$ cat config.mk
export PLATFORM = ihp-sg13g2
export DESIGN_NAME = branch_resolve_bht
export DESIGN_NICKNAME = d
export VERILOG_FILES = /design/src/rtl/branch_resolve_bht.sv
export SDC_FILE = /design/constraint.sdc
export NUM_CORES = 1
export LEC_CHECK = 0
export ABC_CLOCK_PERIOD_IN_PS = 11000
export BUFFER_PORTS_ARGS = -buffer_cell sg13g2_buf_2
export CAP_MARGIN = 30
export CORE_MARGIN = 17
export CORE_UTILIZATION = 60
export DETAILED_ROUTE_END_ITERATION = 7
export GPL_TIMING_DRIVEN = 1
export PLACE_DENSITY = 0.93
export SLEW_MARGIN = 5
export SYNTH_ARGS = -nofsm -noshare
export SYNTH_HDL_FRONTEND = slang
export SYNTH_SLANG_ARGS = --single-unit
$ cat constraint.sdc
create_clock -name clk -period 11 [get_ports clk]
set_input_delay 1.65 -clock clk [delete_from_list [all_inputs] [get_ports clk]]
set_output_delay 1.65 -clock clk [all_outputs]
set_load 0.05 [all_outputs]
$ cat src/rtl/branch_resolve_bht.sv
// branch_resolve_bht
//   Resolves MIPS conditional branches in the D stage and keeps a table of
//   2-bit saturating counters that the F stage reads to predict the branch
//   direction. Resolving a branch updates its counter. A wrong prediction
//   raises a registered one-cycle mispredict pulse.
//
// Ports
//   clk, reset        rising-edge clock; asynchronous active-high reset
//   lk_valid, lk_pc   F-stage lookup request
//   lk_pred_taken     predicted direction (combinational, no bypass)
//   rs_valid, rs_stall, rs_pc, rs_type, rs_in0, rs_in1, rs_pred_taken
//                     D-stage resolve request
//   rs_taken          actual outcome (combinational)
//   mispredict        registered flush/redirect pulse
//   stat_clr          synchronous clear of br_cnt / mis_cnt
//   br_cnt, mis_cnt   saturating branch and mispredict counts
//   err_multi         sticky flag: a multi-hot rs_type was fired
//
// Handshake: rs_valid qualifies a resolve request for one cycle. A request
// takes effect (table write, counting, mispredict) only when rs_valid is high
// and rs_stall is low at the rising edge. No ready signal exists: the unit
// accepts one resolve and one lookup every cycle. lk_valid only gates the
// prediction output.
module branch_resolve_bht #(
  parameter int         DATA_W   = 32,
  parameter int         IDX_W    = 6,
  parameter int         CNT_W    = 32,
  parameter logic [1:0] INIT_CTR = 2'b01
) (
  input  logic              clk,
  input  logic              reset,
  input  logic              lk_valid,
  input  logic [31:0]       lk_pc,
  output logic              lk_pred_taken,
  input  logic              rs_valid,
  input  logic              rs_stall,
  input  logic [31:0]       rs_pc,
  input  logic [5:0]        rs_type,
  input  logic [DATA_W-1:0] rs_in0,
  input  logic [DATA_W-1:0] rs_in1,
  input  logic              rs_pred_taken,
  output logic              rs_taken,
  output logic              mispredict,
  input  logic              stat_clr,
  output logic [CNT_W-1:0]  br_cnt,
  output logic [CNT_W-1:0]  mis_cnt,
  output logic              err_multi
);

  localparam int             DEPTH   = 1 << IDX_W;
  localparam logic [CNT_W-1:0] CNT_MAX = '1;
  localparam logic [CNT_W-1:0] CNT_ONE = CNT_W'(1);

  logic [1:0]       ctr [DEPTH];
  logic [IDX_W-1:0] lk_idx;
  logic [IDX_W-1:0] rs_idx;
  logic [1:0]       ctr_cur;
  logic [1:0]       ctr_next;
  logic [5:0]       cond;
  logic             sign0;
  logic             zero0;
  logic             eq01;
  logic             fire;
  logic             br;
  logic             multi_hot;
  logic             unused_pc;

  // Word-aligned PCs: bits [1:0] and the high bits never select an entry.
  assign lk_idx    = lk_pc[IDX_W+1:2];
  assign rs_idx    = rs_pc[IDX_W+1:2];
  assign unused_pc = ^{lk_pc, rs_pc};

  // Reads the registered table, so a same-cycle update is seen only next cycle.
  assign lk_pred_taken = lk_valid & ctr[lk_idx][1];

  // Condition vector, same bit order as rs_type: {bne,bltz,blez,bgtz,bgez,beq}.
  assign sign0 = rs_in0[DATA_W-1];
  assign zero0 = (rs_in0 == '0);
  assign eq01  = (rs_in0 == rs_in1);

  always_comb begin
    cond    = '0;
    cond[0] = eq01;
    cond[1] = ~sign0;
    cond[2] = ~sign0 & ~zero0;
    cond[3] = sign0 | zero0;
    cond[4] = sign0;
    cond[5] = ~eq01;
  end

  // A multi-hot type resolves as the OR of its selected conditions.
  assign rs_taken  = rs_valid & |(rs_type & cond);
  assign fire      = rs_valid & ~rs_stall;
  assign br        = fire & (rs_type != 6'd0);
  // Clearing the lowest set bit leaves something only if two or more were set.
  assign multi_hot = |(rs_type & (rs_type - 6'd1));

  assign ctr_cur = ctr[rs_idx];

  always_comb begin
    ctr_next = ctr_cur;
    if (rs_taken) begin
      if (ctr_cur != 2'd3) ctr_next = ctr_cur + 2'd1;
    end else begin
      if (ctr_cur != 2'd0) ctr_next = ctr_cur - 2'd1;
    end
  end

  always_ff @(posedge clk or posedge reset) begin
    if (reset) begin
      for (int i = 0; i < DEPTH; i++) ctr[i] <= INIT_CTR;
    end else if (br) begin
      ctr[rs_idx] <= ctr_next;
    end
  end

  always_ff @(posedge clk or posedge reset) begin
    if (reset) begin
      mispredict <= 1'b0;
      err_multi  <= 1'b0;
    end else begin
      mispredict <= br & (rs_taken != rs_pred_taken);
      if (fire && multi_hot) err_multi <= 1'b1;
    end
  end

  // stat_clr wins over a same-cycle increment; counts stick at all-ones.
  always_ff @(posedge clk or posedge reset) begin
    if (reset) begin
      br_cnt  <= '0;
      mis_cnt <= '0;
    end else if (stat_clr) begin
      br_cnt  <= '0;
      mis_cnt <= '0;
    end else begin
      if (br && br_cnt != CNT_MAX) br_cnt <= br_cnt + CNT_ONE;
      if (br && (rs_taken != rs_pred_taken) && mis_cnt != CNT_MAX)
        mis_cnt <= mis_cnt + CNT_ONE;
    end
  end

endmodule

==> out/metrics.yaml, run 1 <==
outcome:
  status: "complete, but fails checks"
  violations: "fanout limit"
timing:
  drv_fanout: 1
  final_hold_viol_count: 0
  period_minus_slack_ns: 5.10
  finalSetupTns_ns: 0
  tightest_slew_ns: 0.596
  clock_skew_ns: 0.0305
  rsz0062_at_grt: "false"
  fin_crit_sh: 0.463
  final_max_slew_viol_count: 0
  setup_viol_count_final: 0
  clock.fmax_mhz: 196
  slew_headroom: 0.762
die:
  core_um2: 34800
  initial_core_util: 0.612
  dieArea_um2: 49400
  n_tap_cell: 0
  rows: 49
  io_pins: 209
  dieWidth_um: 222
  dieHeight_um: 222
worst_setup_path:
  critical_path_peak_fanout: 8
  slowest_delay_ns: 0.42
  path_cells: "buf_2, buf_1, buf_1, mux4_1, mux4_1, mux4_1, and2_1, buf_2"
  path_buf_inv: 4
  r2r_setup_slack_ns: 8.34
  cp.arrival_ns: 3.45
  critPathLaunchType: "input pin"
  cp_top_family: "buffers and inverters"
  slowest_stage: "buf_1"
  endpoint_kind: "output pin"
  path_class: "in -> out"
  crit_required_ns: 9.35
  crit_top_cell: "mux4_1"
route:
  dr.pass1.iters: 5
  metal4WireLength_um: 5490
  ant_nets: 0
  wl_um: 48500
  drc: 0
  num_vias: 11400
  metal3_length_um: 18800
  drt-metal2-wl_um: 24200
  vias_per_cell: 7.29
  first_iter_violations: 1021
  wl_per_cell_um: 31.0
cts:
  path_clk_slew_ns: 0.03
  cts_hold_buf: 0
  tritoncts: "built"
  cts_buffers: 49
  cts_sinks: 194
  post_cts_resized: 0
  insertion_delay_ns: 0.39
  htreeDepth: 5
  clockBufferDepth: 3
  cts_setup_buffers: 0
  clockRootBuffer: "buf_8"
yosys:
  synth_cell_types: 37
  ys_seq_elements: 194
  syn_area_um2: 21300
  avgSynthCellArea_um2: 16.1
  synth_ff_type: "dfrbpq_1"
  ys_warn_count: 1
  synth_cells: 1321
  ys_seq_area_frac: 0.447
  synth_fp_nets: 1462
grt:
  use_metal4: 0.0154
  metal3_usage: 0.176
  grt_usage: 0.128
  grt_remaining_overflow: 0
  busiest_layer: "Metal2"
  grt_use_metal2: 0.342
  antenna_found_initial: 0
  grt_pass1_vias: 10800
  grt_max_degree: 17
  grt_pass1_wl_um: 74300
finish:
  fin_nets: 1706
  fill_cells: 1454
  antennaDiodeCount: 0
  final-seq-area_um2: 9500
  drive_gt1_frac: 0.139
  multiInputGateArea_um2: 9900
  syn2layout_area_growth_pct: 13.6
power:
  power.total_mw: 1.84
  power_density_nw_per_um2: 75.9
  p_leak_nw: 855
  ir_worst_vdd_mv: 0.770
placed_design:
  hpwl_um: 36500
  numPortBuffers: 156
  globalplace.congestion: 0.551
hold_path:
  hp-class: "reg -> reg"
run:
  drv_cap: 0
## cells in the mapped netlist, types with 21 or more instances
cell type  number  share of area
a21oi_1       168          0.072
a22oi_1       139          0.071
buf_1          26         0.0089
buf_2          47          0.020
dfrbpq_1      194           0.45
inv_1         155          0.040
mux2_1         28          0.024
mux4_1         33          0.059
nand2_1       108          0.037
nand3_1        29          0.012
nand4_1        21          0.011
nor2_1         72          0.025
o21ai_1        41          0.017
xor2_1         52          0.035
## metrics by stage
stage | utilization | std cells | worst slack [ns] | area (um2) | hold slack (ns)
5_1_grt | 0.695 | 1565 | 5.83 | 24200 | 0.303
2_1_floorplan | - | 1321 | 5.85 | 21300 | 0.273
4_1_cts | 0.695 | 1565 | 5.91 | 24200 | 0.285
3_3_place_gp | 0.652 | 1514 | 5.93 | 22600 | 0.276
6_report | 0.695 | 1565 | 5.90 | 24200 | 0.281
3_5_place_dp | 0.652 | 1514 | 5.92 | 22600 | 0.275
## report_power, final
group,internal [mW],switching [mW],total [mW]
clock network,0.432,0.215,0.648
logic,0.0767,0.115,0.192
registers,0.973,0.0217,0.995
## per-layer routing
metal   vias to the layer above  part of all wire
Metal5                        -            0.0011
Metal1                     5354                 -
Metal3                      779              0.39
Metal4                        9              0.11
Metal2                     5274              0.50
## registers in the layout, summed over array words and instances (netlist names)
| register | flops |
|---|---|
| br_cnt | 32 |
| ctr | 128 |
| err_multi | 1 |
| mispredict | 1 |
| mis_cnt | 32 |
## path summary, 6_finish.rpt
check,from,end,cells after the start
max,lk_pc[2],lk_pred_taken,8
min,err_multi$_DFFE_PP0P_,err_multi$_DFFE_PP0P_,1
max reg2reg,ctr[42]$_DFFE_PP1P_,ctr[56]$_DFFE_PP1P_,12
min reg2reg,err_multi$_DFFE_PP0P_,err_multi$_DFFE_PP0P_,1
max in group asynchronous,reset,ctr[17]$_DFFE_PP0P_,7
min in group asynchronous,reset,br_cnt[19]$_DFFE_PP0P_,2
## cell type report
| type | instances | share of cell area |
|---|---|---|
| multi-input cells | 873 | 0.410 |
| inverters | 156 | 0.0354 |
| flip-flops and latches | 194 | 0.393 |
| clock buffers | 49 | 0.0622 |
| clock inverters | 2 | 0.000451 |
| repair buffers | 291 | 0.0991 |
## cell families after synthesis
family / count (synthesis) / share of synthesized area
compound gates: 372 / 0.176
xor+xnor: 63 / 0.0430
buf+inv: 254 / 0.0883
flops: 194 / 0.447
mux: 61 / 0.0830
simple gates: 377 / 0.163
## layout by cell type (no fill, tap or decap), drive strengths merged
cell type,instances
buf,340
dfrbpq,194
a21oi,169
inv,158
a22oi,139
nand2,108
nor2,74
xor2,52
o21ai,41
mux4,33
nand3,29
mux2,28
nor4,24
nand4,21
nor3,21
nor2b,19
or3,17
and4,17
nand2b,15
a221oi,13
xnor2,11
a21o,10
and2,10
and3,7
nand3b,6
or2,5
or4,4
No activity file was read; power rests on OpenSTA's default activity.
==> run 2: changes to the inputs <==
--- a/config.mk
+++ b/config.mk
@@ -5,14 +5,14 @@
 export SDC_FILE = /design/constraint.sdc
 export NUM_CORES = 1
 export LEC_CHECK = 0
-export ABC_CLOCK_PERIOD_IN_PS = 11000
+export ABC_CLOCK_PERIOD_IN_PS = 4790
 export BUFFER_PORTS_ARGS = -buffer_cell sg13g2_buf_2
 export CAP_MARGIN = 30
 export CORE_MARGIN = 17
-export CORE_UTILIZATION = 60
+export CORE_UTILIZATION = 58
 export DETAILED_ROUTE_END_ITERATION = 7
 export GPL_TIMING_DRIVEN = 1
-export PLACE_DENSITY = 0.93
+export PLACE_DENSITY = 0.91
 export SLEW_MARGIN = 5
 export SYNTH_ARGS = -nofsm -noshare
 export SYNTH_HDL_FRONTEND = slang
==> constraint.sdc (replaced) <==
create_clock -name clk -period 4.79 [get_ports clk]
set_input_delay 0.7185 -clock clk [delete_from_list [all_inputs] [get_ports clk]]
set_output_delay 0.7185 -clock clk [all_outputs]
set_load 0.05 [all_outputs]
==> out/metrics.yaml, run 2 (synthesized netlist as in run 1, its figures left out) <==
grt:
  grt_pass1_wl_um: 75300  # +1.3%
  grt_max_degree: 17  # unchanged
  grt_remaining_overflow: 0  # unchanged
  grt_usage: 0.124  # -0.00389
  grt_pass1_vias: 11000  # +2.0%
  antenna_found_initial: 0  # unchanged
die:
  n_tap_cell: 0  # unchanged
  initial_core_util: 0.589  # -0.0228
  rows: 50  # +2.0%
  dieArea_um2: 50900  # +2.9%
  core_um2: 36100  # +3.9%
  dieWidth_um: 226  # +1.4%
  dieHeight_um: 226  # +1.4%
  io_pins: 209  # unchanged
route:
  metal4WireLength_um: 5130  # -6.7%
  vias_per_cell: 7.31  # +0.22%
  ant_nets: 0  # unchanged
  first_iter_violations: 954  # -6.6%
  metal3_length_um: 19400  # +3.5%
  drt-metal2-wl_um: 24000  # -0.55%
  dr.pass1.iters: 5  # unchanged
  wl_per_cell_um: 31.1  # +0.31%
  num_vias: 11500  # +0.41%
  wl_um: 48700  # +0.50%
  drc: 0  # unchanged
run:
  drv_cap: 0  # unchanged
hold_path:
  hold_start: "err_multi$_DFFE_PP0P_"
  hp-class: "reg -> reg"
  hold-path-endpoint: "err_multi$_DFFE_PP0P_"
  hold_depth: 1  # unchanged
finish:
  fin_nets: 1709  # +0.18%
  post-route-util: 0.670  # -0.0253
  top_regs: "ctr: 128 flops, br_cnt: 32 flops, mis_cnt: 32 flops"
  final_common_cell: "dfrbpq_1"
  drive_gt1_frac: 0.139  # -0.000267
  largest_reg_flops: 128  # unchanged
  syn2layout_area_growth_pct: 13.7  # about the same
  layout_common_cells: "dfrbpq_1, a21oi_1, inv_1, buf_2, a22oi_1"
  largest-register: "ctr"
  antennaDiodeCount: 0  # unchanged
worst_setup_path:
  critical_path_peak_fanout: 8  # unchanged
  endpoint_kind: "flip-flop"
  ff2ff_path_depth: 11  # -1
  critPathLaunchType: "input pin"
  startpoint: "rs_pc[2]"
  r2r_setup_slack_ns: 2.27  # -6.07 ns
  r2r_end: "ctr[101]$_DFFE_PP0P_"
  path_class: "in -> reg"
  reg2reg_from: "ctr[61]$_DFFE_PP0P_"
  crit_required_ns: 5.03  # -4.32 ns
  cp.arrival_ns: 3.49  # +0.04 ns
timing:
  final_hold_viol_count: 0  # unchanged
  finalSetupTns_ns: 0  # unchanged
  fin_crit_sh: 0.679
  clock.fmax_mhz: 308
  period_minus_slack_ns: 3.25
  tightest_slew_ns: 0.608  # +0.0113 ns
  drv_fanout: 1  # unchanged
  fin_ws_ns: 1.54  # -4.36 ns
  clock_skew_ns: 0.00940  # -0.0211 ns
  rsz0062_at_grt: "false"
  final_max_slew_viol_count: 0  # unchanged
  setup_viol_count_final: 0  # unchanged
  slew_headroom: 0.758  # -0.00452
outcome:
  violations: "fanout limit"
  status: "complete, but fails checks"
power:
  share_comb_of_total_power: 0.106  # about the same
  p_leak_nw: 921  # +7.8%
  p_seq_frac: 0.543  # about the same
  p_int_mw: 3.40  # +130%
  power_density_nw_per_um2: 174  # +130%
  swShare: 0.192  # about the same
  pwr-share-clk: 0.351  # -0.002
  power_switching_uw: 807  # +130%
  ir_worst_vdd_mv: 4.37  # +470%
cts:
  cts_sinks: 194  # unchanged
  cts_hold_buf: 0  # unchanged
  insertion_delay_ns: 0.38  # about the same
  path_clk_slew_ns: 0.03  # about the same
  clockBufferDepth: 3  # unchanged
  cts_buffers: 49  # unchanged
  post_cts_resized: 0  # unchanged
  clockRootBuffer: "buf_8"
  tritoncts: "built"
  cts_setup_buffers: 0  # unchanged
  htreeDepth: 5  # unchanged
placed_design:
  globalplace.congestion: 0.554  # +0.49%
  pre_cts_slack_ns: 1.28  # -4.64 ns
  numPortBuffers: 156  # unchanged
  hpwl_um: 36900  # +1.1%
==> run 2: changes by cell type in the layout (fill, tap and decap cells not counted) <==
cell / change
buf_1: +3
==> run 2: critical path, cell delays in order <==
cell,delay (ns)
buf_2,0.10
buf_1,0.15
buf_1,0.19
buf_1,0.24
mux2_1,0.21
a22oi_1,0.09
a21o_1,0.13
a221oi_1,0.10
nor4_2,0.38
nand4_1,0.17
nand2b_1,0.21
buf_1,0.24
buf_1,0.24
buf_1,0.24
a22oi_1,0.10
==> run 2: per-stage QoR <==
step | total power, mW | instances | instance area (um2) | hold slack (ns)
CTS | 4.20 | 1568 | 24200 | 0.284
global placement | 2.70 | 1517 | 22700 | 0.274
finish | 4.21 | 1568 | 24200 | 0.283
detailed placement | 2.73 | 1517 | 22700 | 0.276
global route | 4.32 | 1568 | 24200 | 0.300
floorplan | 2.61 | 1321 | 21300 | 0.273
==> run 2: worst max-delay path by stage <==
stage | end | slack, ns | cells past startpoint
final | ctr[101]$_DFFE_PP0P_ | 1.54 | 15
after global routing | ctr[101]$_DFFE_PP0P_ | 1.40 | 15
after CTS | ctr[101]$_DFFE_PP0P_ | 1.66 | 15
after detailed placement | ctr[101]$_DFFE_PP0P_ | 1.28 | 15
after global placement | ctr[97]$_DFFE_PP0P_ | 1.38 | 15
after floorplan | br_cnt[0]$_DFFE_PP0P_ | 0.57 | 1
==> run 2: metal layers <==
layer	track usage	share of wire
Metal2	0.325	0.49
Metal3	0.178	0.40
Metal4	0.0132	0.11
Metal5	0	0.0027
==> run 2: layout make-up <==
type                    instances  area (um2)
inverters                     156         855
flip-flops and latches        194        9500
clock inverters                 2        10.9
multi-input cells             873        9900
fillers                      1625       11900
clock buffers                  49        1500
repair buffers                294        2420
==> run 2: power by group through the flow <==
stage / logic [mW] / clock network [mW] / registers, mW
after floorplan: 0.309 / 0 / 2.31
after global placement: 0.410 / 0 / 2.29
after detailed placement: 0.429 / 0 / 2.30
after CTS: 0.435 / 1.48 / 2.28
after global routing: 0.479 / 1.55 / 2.29
final: 0.446 / 1.48 / 2.29
==> run 3: changes to the inputs <==
--- a/config.mk
+++ b/config.mk
@@ -5,14 +5,14 @@
 export SDC_FILE = /design/constraint.sdc
 export NUM_CORES = 1
 export LEC_CHECK = 0
-export ABC_CLOCK_PERIOD_IN_PS = 4790
+export ABC_CLOCK_PERIOD_IN_PS = 2900
 export BUFFER_PORTS_ARGS = -buffer_cell sg13g2_buf_2
 export CAP_MARGIN = 30
 export CORE_MARGIN = 17
-export CORE_UTILIZATION = 58
+export CORE_UTILIZATION = 52
 export DETAILED_ROUTE_END_ITERATION = 7
 export GPL_TIMING_DRIVEN = 1
-export PLACE_DENSITY = 0.91
+export PLACE_DENSITY = 0.86
 export SLEW_MARGIN = 5
 export SYNTH_ARGS = -nofsm -noshare
 export SYNTH_HDL_FRONTEND = slang
==> constraint.sdc (replaced) <==
create_clock -name clk -period 2.9 [get_ports clk]
set_input_delay 0.435 -clock clk [delete_from_list [all_inputs] [get_ports clk]]
set_output_delay 0.435 -clock clk [all_outputs]
set_load 0.05 [all_outputs]
==> out/metrics.yaml, run 3 (synthesized netlist as in run 1, its figures left out) <==
outcome:
  status: "complete, but fails checks"
  violations: "fanout limit"
cts:
  cts_sinks: 194  # unchanged
  cts_setup_buffers: 0  # unchanged
  insertion_delay_ns: 0.38  # about the same
  path_clk_slew_ns: 0.03  # about the same
  tritoncts: "built"
  clockRootBuffer: "buf_8"
  cts_hold_buf: 0  # unchanged
  clockBufferDepth: 3  # unchanged
  cts_buffers: 49  # unchanged
  htreeDepth: 5  # unchanged
  post_cts_resized: 0  # unchanged
power:
  ir_worst_vdd_mv: 4.38  # +0.13%
  p_leak_nw: 1170  # +27%
  power_switching_mw: 1.34  # +65%
  share_comb_of_total_power: 0.107  # about the same
  power_density_nw_per_um2: 286  # +64%
  p_seq_frac: 0.542  # about the same
  power.total_mw: 6.97  # +65%
  p_int_mw: 5.63  # +65%
  swShare: 0.192  # about the same
  pwr-share-clk: 0.351  # about the same
grt:
  antenna_found_initial: 0  # unchanged
  grt_usage: 0.112  # -0.0123
  grt_remaining_overflow: 0  # unchanged
  grt_pass1_wl_um: 74100  # -1.7%
  grt_pass1_vias: 10800  # -2.0%
  grt_max_degree: 17  # unchanged
worst_setup_path:
  crit_top_cell: "buf_1"
  cp_top_family: "compound AO/OA/AOI/OAI gates"
  endpoint_kind: "flip-flop"
  critical_path_peak_fanout: 8  # unchanged
  startpoint: "rs_pc[2]"
  path_class: "in -> reg"
  reg2reg_from: "ctr[42]$_DFFE_PP1P_"
  slowest_stage: "o21ai_1"
  path_cells: "buf_2, buf_1, buf_1, nor2b_1, a22oi_1, or2_1, o21ai_1, a221oi_1, nand3_1, o21ai_1, buf_4, buf_1, a22oi_1"
  critPathLaunchType: "input pin"
  cp.arrival_ns: 2.78  # -0.71 ns
  path_buf_inv: 5  # -2
  slowest_delay_ns: 0.52  # +0.14 ns
  crit_required_ns: 3.14  # -1.89 ns
timing:
  clock_skew_ns: 0.0171  # +0.00770 ns
  slew_headroom: 0.766  # +0.00827
  rsz0062_at_grt: "false"
  finalSetupTns_ns: 0  # unchanged
  drv_fanout: 1  # unchanged
  final_hold_viol_count: 0  # unchanged
  setup_viol_count_final: 0  # unchanged
  final_max_slew_viol_count: 0  # unchanged
  clock.fmax_mhz: 395
  period_minus_slack_ns: 2.53
  fin_crit_sh: 0.873
  tightest_slew_ns: 0.587  # -0.0207 ns
route:
  wl_per_cell_um: 30.2  # -2.8%
  first_iter_violations: 864  # -9.4%
  ant_nets: 0  # unchanged
  wl_um: 47900  # -1.6%
  num_vias: 11300  # -1.4%
  dr.pass1.iters: 5  # unchanged
  vias_per_cell: 7.12  # -2.6%
  drc: 0  # unchanged
die:
  dieArea_um2: 55800  # +9.8%
  dieWidth_um: 236  # +4.8%
  rows: 53  # +6.0%
  dieHeight_um: 236  # +4.8%
  io_pins: 209  # unchanged
  core_um2: 40400  # +12%
  n_tap_cell: 0  # unchanged
  initial_core_util: 0.527  # -0.0625
finish:
  syn2layout_area_growth_pct: 14.5
  drive_gt1_frac: 0.146  # +0.00716
  final_common_cell: "dfrbpq_1"
  layout_common_cells: "dfrbpq_1, a21oi_1, buf_2, inv_1, buf_1"
  largest-register: "ctr"
  layoutNonFillerInstCount: 1587  # +1.2%
  fin_nets: 1728  # +1.1%
  top_regs: "ctr: 128 flops, br_cnt: 32 flops, mis_cnt: 32 flops"
  antennaDiodeCount: 0  # unchanged
  largest_reg_flops: 128  # unchanged
  post-route-util: 0.603  # -0.0666
hold_path:
  hp-class: "in -> reg"
  hold_start: "stat_clr"
run:
  drv_cap: 0  # unchanged
placed_design:
  globalplace.congestion: 0.552  # -0.40%
  dpl.cell_count: 1536  # +1.3%
  numPortBuffers: 156  # unchanged
  hpwl_um: 36600  # -0.64%
run 3: cell types whose count changed in the layout (fill, tap and decap cells not counted):
cell   before  now
inv_1     157  156
buf_4       0    3
buf_1     138  144
buf_2     156  166
inv_2       0    1
run 3: metrics by stage:
stage | hold WS (ns) | area (um2) | worst slack [ns]
after floorplan | 0.273 | 21300 | 0.586
after global placement | 0.276 | 22900 | 0.195
after detailed placement | 0.285 | 22900 | 0.117
after CTS | 0.199 | 24400 | 0.522
after global routing | 0.198 | 24400 | 0.252
final | 0.228 | 24400 | 0.368
run 3: final timing paths:
check                                               to  slack [ns]  cells after the start
worst max-delay path               ctr[28]$_DFFE_PP1P_        0.37                     13
worst min-delay path            mis_cnt[4]$_DFFE_PP0P_        0.23                      2
worst max register to register     ctr[28]$_DFFE_PP1P_        0.65                     10
worst min register to register   err_multi$_DFFE_PP0P_        0.30                      1
max in group asynchronous          ctr[58]$_DFFE_PP1P_        1.77                      5
min in group asynchronous       br_cnt[15]$_DFFE_PP0P_        0.34                      2
run 3: worst register-to-register path: cells and delay by family (launching register included):
| kind | cells | stage delay, ns |
|---|---|---|
| AO/OA/AOI/OAI | 5 | 0.99 |
| buffers and inverters | 2 | 0.48 |
| flip-flops | 1 | 0.18 |
| multiplexers | 1 | 0.19 |
| AND/OR/NAND/NOR | 2 | 0.30 |
run 3: final cells by class:
| class | instances | area [um2] |
|---|---|---|
| repair buffers | 313 | 2590 |
| multi-input cells | 873 | 9900 |
| flip-flops and latches | 194 | 9500 |
| clock inverters | 2 | 10.9 |
| fillers | 2005 | 16000 |
| inverters | 156 | 856 |
| clock buffers | 49 | 1500 |
run 3: power groups by stage:
stage | logic (mW) | clock network (mW) | registers, mW
6_report | 0.746 | 2.44 | 3.78
3_3_place_gp | 0.697 | 0 | 3.79
4_1_cts | 0.730 | 2.46 | 3.78
5_1_grt | 0.803 | 2.56 | 3.79
3_5_place_dp | 0.721 | 0 | 3.80
2_1_floorplan | 0.510 | 0 | 3.79
run 3: metal layers:
layer / track usage / wire [um] / vias to the layer above
Metal3: 0.171 / 20400 / 631
Metal5: 0 / 50 / -
Metal1: - / - / 5398
Metal4: 0.0110 / 3970 / 4
Metal2: 0.279 / 23500 / 5267
